File: config.mk
export PLATFORM = ihp-sg13g2
export DESIGN_NAME = mc_ctrl_fsm
export DESIGN_NICKNAME = d
export VERILOG_FILES = /design/src/rtl/mc_ctrl_fsm.sv
export SDC_FILE = /design/constraint.sdc
export NUM_CORES = 1
export LEC_CHECK = 0
export BUFFER_PORTS_ARGS = -buffer_cell sg13g2_buf_4
export CORE_AREA = 20 20 83 86
export CTS_CLUSTER_DIAMETER = 60
export DETAILED_ROUTE_END_ITERATION = 10
export DIE_AREA = 0 0 103 106
export HOLD_SLACK_MARGIN = 0.06
export SLEW_MARGIN = 20
export SYNTH_ARGS = -nofsm -noshare
export SYNTH_HDL_FRONTEND = slang
export SYNTH_SLANG_ARGS = --single-unit
File: constraint.sdc
create_clock -name clk -period 1.05 [get_ports clk]
set_clock_uncertainty 0.05 [all_clocks]
set_input_delay 0.21 -clock clk [delete_from_list [all_inputs] [get_ports clk]]
set_output_delay 0.21 -clock clk [all_outputs]
set_load 0.01 [all_outputs]
File: src/rtl/mc_ctrl_fsm.sv
// Multicycle MIPS main control FSM.
// Sequences each instruction through fetch/decode/execute/memory/writeback,
// with a memory ready handshake, a wait-state watchdog and illegal-opcode
// detection.
// Optional feature: define EXT_OPS_EN to add BNE (BRANCHNE) and ORI (ORIEX).
module mc_ctrl_fsm #(
    parameter int WAIT_TIMEOUT = 15,
    parameter int CNT_W        = 4
) (
    input  logic       clk,
    input  logic       reset_n,
    input  logic [5:0] op,
    input  logic       mem_ready,
    output logic       mem_req,
    output logic       iord,
    output logic       mem_write,
    output logic       ir_write,
    output logic       pc_write,
    output logic       branch,
    output logic       branch_ne,
    output logic [1:0] pc_src,
    output logic       alu_src_a,
    output logic [1:0] alu_src_b,
    output logic [1:0] alu_op,
    output logic       reg_dest,
    output logic       mem_to_reg,
    output logic       reg_write,
    output logic       illegal_op,
    output logic       bus_error,
    output logic [3:0] state
);

    typedef enum logic [3:0] {
        S_FETCH    = 4'd0,
        S_DECODE   = 4'd1,
        S_MEMADR   = 4'd2,
        S_MEMRD    = 4'd3,
        S_MEMWB    = 4'd4,
        S_MEMWR    = 4'd5,
        S_EXECUTE  = 4'd6,
        S_ALUWB    = 4'd7,
        S_BRANCH   = 4'd8,
        S_ADDIEX   = 4'd9,
        S_ADDIWB   = 4'd10,
        S_JUMP     = 4'd11,
        S_BRANCHNE = 4'd12,
        S_ORIEX    = 4'd13
    } state_t;

    localparam logic [5:0] OP_RTYPE = 6'b000000;
    localparam logic [5:0] OP_LW    = 6'b100011;
    localparam logic [5:0] OP_SW    = 6'b101011;
    localparam logic [5:0] OP_BEQ   = 6'b000100;
    localparam logic [5:0] OP_ADDI  = 6'b001000;
    localparam logic [5:0] OP_J     = 6'b000010;
`ifdef EXT_OPS_EN
    localparam logic [5:0] OP_BNE   = 6'b000101;
    localparam logic [5:0] OP_ORI   = 6'b001101;
`endif

    localparam bit             WD_EN       = (WAIT_TIMEOUT != 0);
    localparam logic [CNT_W-1:0] TIMEOUT_CNT = CNT_W'(WAIT_TIMEOUT);

    state_t           cur;
    logic [CNT_W-1:0] wait_cnt;
    logic             in_wait;
    logic             timeout;
    logic             op_legal;
    state_t           decode_next;

    // Wait-state detection and watchdog abort condition; completion wins over timeout.
    always_comb begin
        in_wait = (cur == S_FETCH) || (cur == S_MEMRD) || (cur == S_MEMWR);
        timeout = WD_EN && in_wait && !mem_ready && (wait_cnt == TIMEOUT_CNT);
    end

    // Opcode dispatch out of DECODE; unknown opcodes fall back to FETCH.
    always_comb begin
        decode_next = S_FETCH;
        op_legal    = 1'b1;
        case (op)
            OP_LW, OP_SW: decode_next = S_MEMADR;
            OP_RTYPE:     decode_next = S_EXECUTE;
            OP_BEQ:       decode_next = S_BRANCH;
            OP_ADDI:      decode_next = S_ADDIEX;
            OP_J:         decode_next = S_JUMP;
`ifdef EXT_OPS_EN
            OP_BNE:       decode_next = S_BRANCHNE;
            OP_ORI:       decode_next = S_ORIEX;
`endif
            default:      op_legal    = 1'b0;
        endcase
    end

    // State register and wait counter; the counter clears whenever the state changes.
    always_ff @(posedge clk or negedge reset_n) begin
        if (!reset_n) begin
            cur      <= S_FETCH;
            wait_cnt <= '0;
        end else if (in_wait && !mem_ready) begin
            if (timeout) begin
                cur      <= S_FETCH;
                wait_cnt <= '0;
            end else if (wait_cnt != '1) begin
                wait_cnt <= wait_cnt + 1'b1;
            end
        end else begin
            wait_cnt <= '0;
            case (cur)
                S_FETCH:   cur <= S_DECODE;
                S_DECODE:  cur <= decode_next;
                S_MEMADR:  cur <= (op == OP_SW) ? S_MEMWR : S_MEMRD;
                S_MEMRD:   cur <= S_MEMWB;
                S_EXECUTE: cur <= S_ALUWB;
                S_ADDIEX:  cur <= S_ADDIWB;
                S_ORIEX:   cur <= S_ADDIWB;
                default:   cur <= S_FETCH;
            endcase
        end
    end

    // Control decode from state; FETCH writes and the decode/abort pulses need same-cycle inputs.
    always_comb begin
        mem_req    = 1'b0;
        iord       = 1'b0;
        mem_write  = 1'b0;
        ir_write   = 1'b0;
        pc_write   = 1'b0;
        branch     = 1'b0;
        branch_ne  = 1'b0;
        pc_src     = 2'b00;
        alu_src_a  = 1'b0;
        alu_src_b  = 2'b00;
        alu_op     = 2'b00;
        reg_dest   = 1'b0;
        mem_to_reg = 1'b0;
        reg_write  = 1'b0;
        case (cur)
            S_FETCH: begin
                mem_req   = 1'b1;
                alu_src_b = 2'b01;
                ir_write  = mem_ready;
                pc_write  = mem_ready;
            end
            S_DECODE: alu_src_b = 2'b11;
            S_MEMADR: begin
                alu_src_a = 1'b1;
                alu_src_b = 2'b10;
            end
            S_MEMRD: begin
                mem_req = 1'b1;
                iord    = 1'b1;
            end
            S_MEMWB: begin
                reg_write  = 1'b1;
                mem_to_reg = 1'b1;
            end
            S_MEMWR: begin
                mem_req   = 1'b1;
                iord      = 1'b1;
                mem_write = 1'b1;
            end
            S_EXECUTE: begin
                alu_src_a = 1'b1;
                alu_op    = 2'b10;
            end
            S_ALUWB: begin
                reg_write = 1'b1;
                reg_dest  = 1'b1;
            end
            S_BRANCH: begin
                alu_src_a = 1'b1;
                alu_op    = 2'b01;
                pc_src    = 2'b01;
                branch    = 1'b1;
            end
            S_ADDIEX: begin
                alu_src_a = 1'b1;
                alu_src_b = 2'b10;
            end
            S_ADDIWB: reg_write = 1'b1;
            S_JUMP: begin
                pc_src   = 2'b10;
                pc_write = 1'b1;
            end
`ifdef EXT_OPS_EN
            S_BRANCHNE: begin
                alu_src_a = 1'b1;
                alu_op    = 2'b01;
                pc_src    = 2'b01;
                branch_ne = 1'b1;
            end
            S_ORIEX: begin
                alu_src_a = 1'b1;
                alu_src_b = 2'b10;
                alu_op    = 2'b11;
            end
`endif
            default: ;
        endcase
        illegal_op = (cur == S_DECODE) && !op_legal;
        bus_error  = timeout;
    end

    assign state = cur;

endmodule

## Yosys cells after proc, flatten, opt, wreduce, memory -nomap -nowiden

Index checks and enable logic that the tools add are counted.

| cells by class | value |
|---|---|
| add/sub/neg operators | 1 |
| equal/unequal tests | 21 |
| mux-type cells | 22 |
| reductions and logical operators | 17 |

Operator list:

| operator | number |
|---|---|
| == test 4 bit (second input constant) | 6 |
| case mux 4 bit (6 select lines) | 1 |
| 2-to-1 mux 4 bit | 5 |
| case mux 4 bit (5 select lines) | 1 |
| == test 4 x 3 -> 1 bit (second input constant) | 4 |
| == test 6 bit (second input constant) | 2 |
| 2-to-1 mux 1 bit | 10 |
| == test 4 x 2 -> 1 bit (second input constant) | 2 |
| case mux 2 bit (2 select lines) | 2 |
| OR reduction 2 bit | 4 |
| == test 6 x 2 -> 1 bit (second input constant) | 1 |
| == test 6 x 3 -> 1 bit (second input constant) | 1 |
| == test 6 x 4 -> 1 bit (second input constant) | 1 |
| zero test 6 bit | 1 |
| case mux 2 bit (3 select lines) | 1 |
| OR reduction 3 bit | 2 |
| OR reduction 6 bit | 1 |
| adder 4 x 1 -> 4 bit (second input constant) | 1 |
| == test 4 x 1 -> 1 bit (second input constant) | 1 |
| zero test 4 bit | 1 |
| != test 4 bit (second input constant) | 1 |
| OR reduction 4 bit | 1 |
| logical AND 1 bit | 3 |
| 2-to-1 mux 3 bit | 1 |
| 5 further kinds | 7 |

| word-level totals | value |
|---|---|
| bits in registers | 8 |
| input port bits | 9 |
| output and inout bits | 23 |
| word-level logic and storage cells | 63 |

## Logic depth before layout (Yosys ltp)

Gate-level depths: netlist of the first run.

| depth | value |
|---|---|
| word-level depth | 7 |
| mapped depth | 5 |
| depth with buffers taken out | 4 |

## Worst setup path before layout of the first run

OpenSTA, ideal clock, no wires.

| timing path | value |
|---|---|
| path type | reg2out |
| start | register cur[0] (netlist: state[0]) |
| end | output bus_error |
| data arrival time | 0.808 ns |
| data required time | 0.790 ns |
| setup slack | -0.018 ns |
| stages on the path, launching flop included | 5 |
| buffers on the path | 0 |
| cell sequence | dfrbpq_1 nor2b_2 mux2_2 nand3_1 nor2_1 |

| on the way | value |
|---|---|
| word-level cells in the longest chain between the ends | 5 |
| elaborated cells on any way between the ends | 7 |
| classes of those cells | eq/ne: 2; reduce/logical: 5 |

RTL lines:

| item | line | source |
|---|---|---|
| from (decl) | 64 | `state_t cur;` |
| from (signal assigned) | 111 | `S_DECODE: cur <= decode_next;` |
| from (signal assigned) | 112 | `S_MEMADR: cur <= (op == OP_SW) ? S_MEMWR : S_MEMRD;` |
| == test 4 x 2 -> 1 bit or zero test 4 bit (tied branches) | 73 | `in_wait = (cur == S_FETCH) \|\| (cur == S_MEMRD) \|\| (cur == S_MEMWR);` |
| logical OR 1 bit | 73 |  |
| logical OR 1 bit (*) | 73 |  |
| logical AND 1 bit (*) (2 in series) | 74 | `timeout = WD_EN && in_wait && !mem_ready && (wait_cnt == TIMEOUT_CNT);` |
| to (decl) | 29 | `output logic bus_error,` |

Every way passes the cells marked *; elsewhere a longest branch is shown, timed or not.

## Final worst setup path of the first run

| timing path | value |
|---|---|
| start | register cur[1] (netlist: state[1]) |
| end | output illegal_op |

| on the way | value |
|---|---|
| word-level cells in the longest chain between the ends | 2 |

RTL lines:

| item | line | source |
|---|---|---|
| == test 4 x 1 -> 1 bit | 201 | `illegal_op = (cur == S_DECODE) && !op_legal;` |
| logical AND 1 bit | 201 |  |
| to (decl) | 28 | `output logic illegal_op,` |

Every way passes these cells.

==> key figures, run 1 <==
Run status
  – Status: finished, violations left
  – Violated checks: setup timing

Setup path
  – Reg-to-reg critical path endpoint: state[1]
  – Worst Path Max Fanout: 4
  – CP cell instances: buf_1, nor2b_2, buf_2, nand2_2, nor4_2, buf_4
  – Slowest CP cell: dfrbpq_2
  – Worst R2R Start: state[0]
  – CP Launch Type: flop
  – Crit path arrival time: 0.90 ns
  – CP bufs+invs: 3
  – Worst Setup Path Type: reg -> out
  – Crit-path max cell delay: 0.20 ns
  – Top delay family on crit path: buffers and inverters
  – Crit end category: output port
  – CP required: 0.79 ns
  – R2r setup slk: 0.03 ns
  – R2r worst-path depth: 6

Synthesis
  – Ys flop type: dfrbpq_1
  – Commonest cells post-synth: nor2_1 (14), dfrbpq_1 (8)
  – Syn Inst Count: 96
  – Ys Warns: 1
  – Synth area leader: dfrbpq_1
  – Share of the synthesized area in the top cell type: 0.322
  – Synth Cell Area: 1220 um2
  – #FFs+latches synth: 8
  – Post-synthesis net count: 105
  – Ranking of synthesized cells by area: dfrbpq_1 (32%), nor2_1 (8.3%), nor4_1 (4.5%)
  – Cell with the most instances after synthesis: nor2_1
  – Seq/Total Area, Yosys: 0.322
  – Synth unique cells: 25
  – Mean Syn Cell Area: 12.7 um2

GRT
  – Metal2 GRT Util: 0.114
  – Largest net degree at the start of global routing: 9
  – First-pass GRT wire length: 5.09 mm
  – Vias in the first global route: 829
  – GRT overflow: 0
  – GR Metal3 Demand/Resource: 0.0606
  – Antenna violations before repair: 0
  – Overall Global Routing Usage: 0.0415
  – Busiest grt layer: Metal2
  – Metal4 GRT Util: 0

Layout
  – Ant diodes: 0
  – Fillers: 226
  – Layout cell share with drive strength beyond 1: 0.458
  – Area grow syn2layout: 66.6%
  – Reg area: 399 um2
  – Final net count: 164
  – Multi-input logic area: 846 um2
  – Design area: 2030 um2

Floorplanning
  – Floorplan die width: 103 um
  – Std cell rows: 16
  – Die extent in y: 106 um
  – Tap cells: 0
  – Die area: 10900 um2
  – Top Ports: 32
  – Initial Util: 0.323
  – Core Box Area: 3770 um2

STA
  – Final setup margin: -0.115 ns
  – Finish-stage setup viols: 11
  – Final Critical Period: 1.16 ns
  – Final Hold Fails: 0
  – Final worst-path cycle share: 1.11
  – Max-fanout violation count: 0
  – Worst slew margin: 0.901
  – Unrepaired setup endpoints after global routing: yes
  – F_max: 858 MHz
  – Slew Viols, Final: 0
  – Worst Tran Pin Value: 0.249 ns

Clock tree
  – CTS tree: done
  – CTS root buf: buf_2
  – Cts bufs inserted: 3
  – Post-CTS Hold Buffers: 0
  – Clk sinks: 8
  – Worst-Skew Late Latency: 0.15 ns
  – Clk slew on worst S/H paths: 0.05 ns
  – Max Root-Sink Buffers: 2
  – H-tree depth: 1

Pwr
  – Pwr/cell area: 927 nW/um2
  – Power, Total: 1880 uW
  – Peak supply drop: 0.00547 V
  – Switching part of the total: 0.343
  – Clock power frac: 0.061
  – Psw: 645 uW
  – Int Pwr: 1240 uW
  – Seq pwr share: 0.310
  – Pleak: 0.123 uW
  – Combinational fraction of design power: 0.630

Routing
  – Vias/cell: 5.22
  – Post-DRT Antenna Nets: 0
  – Iteration-0 DRC Markers: 47
  – Drt wl/cell: 22.3 um
  – DRC violations left: 0
  – Final WL: 3.41 mm
  – First drt pass iteration count: 4
  – Total vias in the final route: 799

Placement
  – DP HPWL: 2.71 mm
  – Port Buffers: 30
  – GPL Wtd Cong: 0.531
  – DP Area: 1810 um2

Worst hold path
  – Hold Path Class: in -> async

Run
  – Max_cap viols: 0
layer usage:
metal / share of wire / wire (um)
Metal2: 0.60 / 2050
Metal3: 0.40 / 1350
Metal4: 0.0021 / 7
Metal5: 0 / 0
registers in the layout, summed over array words and instances, names as in the netlist:
name      count
wait_cnt      4
state         4
how the worst max path moves through the flow:
stage | start | to | slack, ns | cells past startpoint
finish | state[1] | illegal_op | -0.11 | 6
global route | state[1] | bus_error | -0.19 | 5
CTS | state[0] | bus_error | -0.11 | 5
detailed placement | op[3] | illegal_op | -0.08 | 6
global placement | op[3] | illegal_op | -0.08 | 6
floorplan | state[0] | bus_error | 0.005 | 4
layout make-up:
cell class	count	share of cell area
clock buffers	3	0.0134
inverters	5	0.0170
multi-input cells	75	0.417
flip-flops and latches	8	0.197
tie cells	1	0.00358
repair buffers	61	0.352
power groups by stage:
stage	combinational, uW	clock, uW	sequential, uW
3_3_place_gp	997	0	571
2_1_floorplan	494	0	571
3_5_place_dp	1010	0	574
4_1_cts	1060	117	578
6_report	1180	115	582
5_1_grt	1290	128	589
logic make-up (layout without fill, tap and decap cells):
family,count (synthesis),in the layout,share of synthesized area
DFF,8,8,0.322
xor gates and xnor gates,6,6,0.0715
buffers and inverters,12,69,0.0656
AOI/OAI and AO/OA,11,11,0.0924
and+or+nand+nor,56,56,0.411
muxes,2,2,0.0313
other,1,1,0.00596
layout by cell type (no fill, tap or decap), types with 3 or more instances in the layout:
cell type / count
dfrbpq_2: 4
dfrbpq_1: 4
inv_1: 3
xnor2_1: 3
buf_1: 20
nand2_2: 4
nor4_2: 3
nand2b_1: 4
nor2_2: 4
buf_2: 11
xor2_1: 3
nor2_1: 10
nand4_1: 4
nor3_2: 4
nand3_1: 6
buf_4: 31
o21ai_1: 6
or2_1: 3
and2_1: 4
what timing repair did:
action,4_1_cts,5_1_grt
gates resized for setup,11,24
setup buffers,2,3
pin swaps,0,3
setup endpoints to repair,18,20
per-stage QoR:
| step | setup slack, ns | std cells | utilization | setup TNS, ns | hold WS (ns) |
|---|---|---|---|---|---|
| 2_1_floorplan | 0.00485 | 96 | - | 0 | 0.233 |
| 3_3_place_gp | -0.0841 | 145 | 0.479 | -0.0923 | 0.252 |
| 3_5_place_dp | -0.0823 | 145 | 0.479 | -0.135 | 0.263 |
| 4_1_cts | -0.112 | 150 | 0.500 | -0.989 | 0.224 |
| 5_1_grt | -0.192 | 153 | 0.538 | -1.71 | 0.221 |
| 6_report | -0.115 | 153 | 0.538 | -0.796 | 0.227 |
Power figures use the tool's default switching activity.
==> run 2, diff against run 1 <==
Settings changed: CTS_BUF_LIST from default to sg13g2_buf_8.
==> run 2 against run 1 <==
The flow still finishes with violations (setup timing). Setup slack better by 0.021 ns. Combinational power about the same. Critical endpoint unchanged. Largest cell class unchanged. Highest routed layer unchanged. Total power up 8.3%. Sequential cell count unchanged. Register-to-register slack worse by 0.03 ns.
==> key figures, run 2 (synthesized netlist as in run 1, its figures left out) <==
Routing
  – DRC violations left: 0 (unchanged)
  – Drt wl/cell: 21.6 um (-3.3%)
  – Iteration-0 DRC Markers: 50 (+6.4%)
  – First drt pass iteration count: 4 (unchanged)
  – Wl on Metal2: 1.94 mm (-5.4%)
  – Vias/cell: 5.23 (+0.19%)
  – Metal4 WL: 37 um (+430%)
  – Metal3 WL: 1.37 mm (+1.0%)
  – Total vias in the final route: 811 (+1.5%)
  – Post-DRT Antenna Nets: 0 (unchanged)
  – Final WL: 3.35 mm (-2.0%)

Clock tree
  – Clk sinks: 8 (unchanged)
  – Max Root-Sink Buffers: 2 (unchanged)
  – CTS tree: done
  – Cts bufs inserted: 3 (unchanged)
  – CTS root buf: buf_8
  – H-tree depth: 1 (unchanged)
  – Clk slew on worst S/H paths: 0.02 ns (-0.03 ns)
  – Post-CTS Hold Buffers: 0 (unchanged)
  – Worst-Skew Late Latency: 0.12 ns (-0.03 ns)

Setup path
  – CP required: 0.79 ns (about the same)
  – Crit end category: output port
  – Worst Setup Path Type: reg -> out
  – CP Launch Type: flop
  – Crit path arrival time: 0.88 ns (-0.02 ns)
  – Worst Path Max Fanout: 4 (unchanged)

GRT
  – GRT overflow: 0 (unchanged)
  – Largest net degree at the start of global routing: 9 (unchanged)
  – Antenna violations before repair: 0 (unchanged)
  – Overall Global Routing Usage: 0.0412 (-0.000289)
  – First-pass GRT wire length: 5.02 mm (-1.4%)
  – Vias in the first global route: 825 (-0.48%)

Layout
  – Design area: 2060 um2 (+1.7%)
  – Ant diodes: 0 (unchanged)
  – Commonest cells after routing, fill and taps aside: buf_4 (32), buf_1 (24), nor2_1 (12)
  – Area grow syn2layout: 69.4%
  – Finished Core Util: 0.547 (+0.00914)
  – Layout cell share with drive strength beyond 1: 0.400 (-0.0575)
  – Fillers: 216 (-4.4%)
  – Commonest non-fill, non-tap cell in the layout: buf_4
  – Final net count: 166 (+1.2%)

STA
  – F_max: 874 MHz (+1.8%)
  – Unrepaired setup endpoints after global routing: yes
  – Final Hold Fails: 0 (unchanged)
  – Post-route setup TNS: -0.330 ns (+0.466 ns)
  – Hold_ws: 0.255 ns (+0.0281 ns)
  – Worst slew margin: 0.923 (+0.0223)
  – Worst Tran Pin Value: 0.193 ns (-0.0559 ns)
  – Slew Viols, Final: 0 (unchanged)
  – Final Critical Period: 1.14 ns (-0.0206 ns)
  – Max-fanout violation count: 0 (unchanged)
  – Finish-stage setup viols: 9 (-2)
  – Final worst-path cycle share: 1.09 (-0.0197)
  – Final setup margin: -0.0943 ns (+0.0206 ns)

Pwr
  – Seq pwr share: 0.287 (-0.023)
  – Int Pwr: 1410 uW (+14%)
  – Combinational fraction of design power: 0.574 (-0.056)
  – Clock power frac: 0.139 (+0.078)
  – Peak supply drop: 0.00356 V (-35%)
  – Switching part of the total: 0.310 (-0.0335)
  – Psw: 631 uW (-2.3%)
  – Pleak: 0.124 uW (+0.51%)
  – Power, Total: 2040 uW (+8.3%)
  – Pwr/cell area: 988 nW/um2 (+6.5%)

Floorplanning
  – Die extent in y: 106 um (unchanged)
  – Core Box Area: 3770 um2 (unchanged)
  – Floorplan die width: 103 um (unchanged)
  – Std cell rows: 16 (unchanged)
  – Top Ports: 32 (unchanged)
  – Die area: 10900 um2 (unchanged)
  – Initial Util: 0.323 (unchanged)
  – Tap cells: 0 (unchanged)

Placement
  – DP Area: 1810 um2 (unchanged)
  – DP HPWL: 2.71 mm (unchanged)
  – GPL Wtd Cong: 0.531 (unchanged)
  – Port Buffers: 30 (unchanged)

Worst hold path
  – Hold Path Class: in -> async

Run
  – Max_cap viols: 0 (unchanged)

Run status
  – Status: finished, violations left
  – Violated checks: setup timing
==> run 2: cell types whose count changed in the layout (fill, tap and decap cells not counted), moves of 2 or more <==
cell	previous run	this run
buf_1	20	24
buf_2	11	5
buf_8	2	5
nor2_1	10	12
nor2_2	4	2
==> run 2: metrics by stage <==
stage	cells	setup WS, ns
finish	155	-0.0943
global route	155	-0.151
CTS	150	-0.0745
detailed placement	145	-0.0823
global placement	145	-0.0841
floorplan	96	0.00485
==> run 2: cell type report <==
type	instances	area, um2	area share
multi-input combinational	75	822	0.398
timing repair buffer	63	731	0.354
sequential	8	397	0.193
clock buffer	3	70.8	0.0343
inverter	5	34.5	0.0167
tie	1	7.26	0.00352
==> run 2: what timing repair did <==
| action | 4_1_cts | 5_1_grt |
|---|---|---|
| endpoints found under the setup margin | 18 | 20 |
| setup buffers | 2 | 5 |
| pin swaps | 3 | 3 |
| gates resized for setup | 12 | 16 |
==> run 2: power by group through the flow <==
stage          Clock, uW  Combinational, uW  Sequential [uW]
2_1_floorplan          0                494              571
3_3_place_gp           0                997              571
3_5_place_dp           0               1010              574
4_1_cts              287               1070              581
5_1_grt              297               1280              593
6_report             283               1170              585
==> run 2: path summary, 6_finish.rpt <==
check                       startpoint          end  slack, ns  cells after the start
setup / recovery              state[0]   illegal_op      -0.09                      5
hold / removal                 reset_n     state[1]       0.25                      1
setup reg to reg              state[1]     state[0]          0                      6
hold reg to reg            wait_cnt[0]  wait_cnt[0]       0.25                      1
max in group asynchronous      reset_n  wait_cnt[2]       0.67                      1
min in group clk           wait_cnt[0]  wait_cnt[0]       0.26                      1
==> run 2: worst max-delay path, cell delays in order, from the launching register on <==
cell and delay [ns]:
dfrbpq_2 0.20, nor2b_2 0.11, buf_2 0.09, nand2_2 0.07, nor4_2 0.16, buf_4 0.13
==> run 2: per-layer routing <==
metal	GRT usage	vias up	part of all wire
Metal1	-	449	-
Metal2	0.112	356	0.58
Metal3	0.0609	6	0.41
Metal4	0	0	0.011
Metal5	0	-	0
==> run 3, diff against run 2 <==
Settings changed: CORE_AREA 20 20 83 86 to 18 18 81 84, DIE_AREA 0 0 103 106 to 0 0 99 102.
Clock period 1.05 ns to 1.1 ns, I/O delays scaled along.
==> run 3 against run 2 <==
The flow still finishes with violations (setup timing). Sequential share of layout area grew 0.22 points. Non-clock buffer count shrank 3. Via count grew 2.6%. Sequential cell count is the same. Die area shrank 7.5%. Hold slack gained 0.0031 ns. Setup slack gained 0.034 ns. First-iteration DRC count is the same. Critical path depth grew 1. Total power shrank 2.5%. Routed wire length grew 0.96%. Critical endpoint is now bus_error. Highest routed layer unchanged.
==> key figures, run 3 (synthesized netlist as in run 1, its figures left out) <==
GRT
  – Overall Global Routing Usage: 0.0481 (+0.00685)
  – Largest net degree at the start of global routing: 9 (unchanged)
  – Vias in the first global route: 860 (+4.2%)
  – GRT overflow: 0 (unchanged)
  – First-pass GRT wire length: 5.47 mm (+9.0%)
  – Antenna violations before repair: 0 (unchanged)

Routing
  – DRC violations left: 0 (unchanged)
  – Highest signal layer in the routed design: Metal4
  – Metal3 WL: 1.18 mm (-14%)
  – Metal4 WL: 62 um (+68%)
  – Post-DRT Antenna Nets: 0 (unchanged)
  – Wl on Metal2: 2.13 mm (+9.9%)
  – Iteration-0 DRC Markers: 50 (unchanged)
  – First drt pass iteration count: 4 (unchanged)
  – Total vias in the final route: 832 (+2.6%)
  – Drt wl/cell: 22.2 um (+2.9%)
  – Final WL: 3.38 mm (+0.96%)
  – Vias/cell: 5.47 (+4.6%)

Pwr
  – Peak supply drop: 0.00395 V (+11%)
  – Pleak: 0.138 uW (+12%)
  – Pwr/cell area: 970 nW/um2 (-1.8%)
  – Power, Total: 1990 uW (-2.5%)

STA
  – Unrepaired setup endpoints after global routing: yes
  – F_max: 862 MHz
  – Final Critical Period: 1.16 ns
  – Finish-stage setup viols: 7 (-2)
  – Final worst-path cycle share: 1.05
  – Max-fanout violation count: 0 (unchanged)
  – Worst slew margin: 0.908 (-0.0146)
  – Final Hold Fails: 0 (unchanged)
  – Worst Tran Pin Value: 0.230 ns (+0.0366 ns)
  – Slew Viols, Final: 0 (unchanged)
  – Final setup margin: -0.0601 ns (+0.0342 ns)
  – Post-route setup TNS: -0.202 ns (+0.128 ns)

Layout
  – Area grow syn2layout: 68.3%
  – Final net count: 163 (-1.8%)
  – Layout cell share with drive strength beyond 1: 0.408 (+0.00789)
  – Fin cells: 152 (-1.9%)
  – Fillers: 242 (+12%)
  – Ant diodes: 0 (unchanged)
  – Commonest cells after routing, fill and taps aside: buf_4 (31), buf_1 (21), nor2_1 (13)
  – Commonest non-fill, non-tap cell in the layout: buf_4
  – Finished Core Util: 0.511 (-0.0358)

Setup path
  – Crit end category: output port
  – Worst Path Max Fanout: 4 (unchanged)
  – Slowest CP cell: dfrbpq_2
  – Crit path arrival time: 0.89 ns (about the same)
  – CP Launch Type: flop
  – CP bufs+invs: 2 (unchanged)
  – Top delay family on crit path: simple AND/OR/NAND/NOR gates
  – CP required: 0.83 ns (+0.04 ns)
  – Crit-path max cell delay: 0.19 ns (about the same)
  – CP cell instances: buf_1, nor2b_2, mux2_2, nand3_1, nor2_2, buf_4
  – Worst Setup Path Type: reg -> out

Placement
  – Cell count after placement: 137 (-5.5%)
  – Port Buffers: 30 (unchanged)
  – DP HPWL: 2.61 mm (-3.8%)
  – GPL Wtd Cong: 0.451 (-15%)

Clock tree
  – Worst-Skew Late Latency: 0.12 ns (about the same)
  – Max Root-Sink Buffers: 2 (unchanged)
  – Clk sinks: 8 (unchanged)
  – H-tree depth: 1 (unchanged)
  – Cts bufs inserted: 3 (unchanged)
  – CTS root buf: buf_8
  – CTS tree: done
  – Clk slew on worst S/H paths: 0.02 ns (about the same)

Floorplanning
  – Tap cells: 0 (unchanged)
  – Core Box Area: 4010 um2 (+6.2%)
  – Initial Util: 0.304 (-0.0190)
  – Die extent in y: 102 um (-3.8%)
  – Die area: 10100 um2 (-7.5%)
  – Top Ports: 32 (unchanged)
  – Floorplan die width: 99 um (-3.9%)
  – Std cell rows: 17 (+1)

Worst hold path
  – Hold Path Class: in -> async

Run status
  – Violated checks: setup timing
  – Status: finished, violations left

Run
  – Max_cap viols: 0 (unchanged)
## run 3: final timing paths
path | start | endpoint | slack [ns] | cells past startpoint
setup reg to reg | state[1] | state[0] | 0.02 | 7
min in group clk | wait_cnt[0] | wait_cnt[0] | 0.26 | 1
setup / recovery | state[1] | bus_error | -0.06 | 6
hold reg to reg | wait_cnt[0] | wait_cnt[0] | 0.26 | 1
max in group asynchronous | reset_n | wait_cnt[2] | 0.72 | 1
hold / removal | reset_n | wait_cnt[0] | 0.26 | 1
## run 3: power by group
part / internal (uW) / switching, uW / total, uW
clock network: 200 / 74.4 / 275
registers: 503 / 58.2 / 562
logic: 656 / 495 / 1150
total: 1360 / 628 / 1990
## run 3: area by class of cell
type / instances / area (um2) / area share
multi-input cells: 75 / 816 / 0.399
flip-flops and latches: 8 / 399 / 0.195
tie cells: 1 / 7.26 / 0.00354
inverters: 5 / 36.3 / 0.0177
clock buffers: 3 / 70.8 / 0.0345
repair buffers: 60 / 719 / 0.351
## run 3: repair_timing
item,CTS,global route
resized for setup,15,19
setup buffers,7,7
setup endpoints to repair,15,20
hold buffers,0,0
hold endpoints to repair,0,0
pin swaps,4,5
## run 3: metrics by stage
| step | setup WS [ns] | hold WS [ns] | area, um2 |
|---|---|---|---|
| final | -0.0601 | 0.258 | 2050 |
| after global routing | -0.111 | 0.258 | 2050 |
| after CTS | -0.0430 | 0.262 | 1910 |
| after detailed placement | -0.0832 | 0.259 | 1730 |
| after global placement | -0.0495 | 0.253 | 1730 |
| after floorplan | 0.0218 | 0.233 | 1220 |
## run 3: layer usage
metal   track usage  up-vias
Metal3       0.0621       14
Metal4            0        0
Metal5            0        -
Metal1            -      447
Metal2        0.138      371
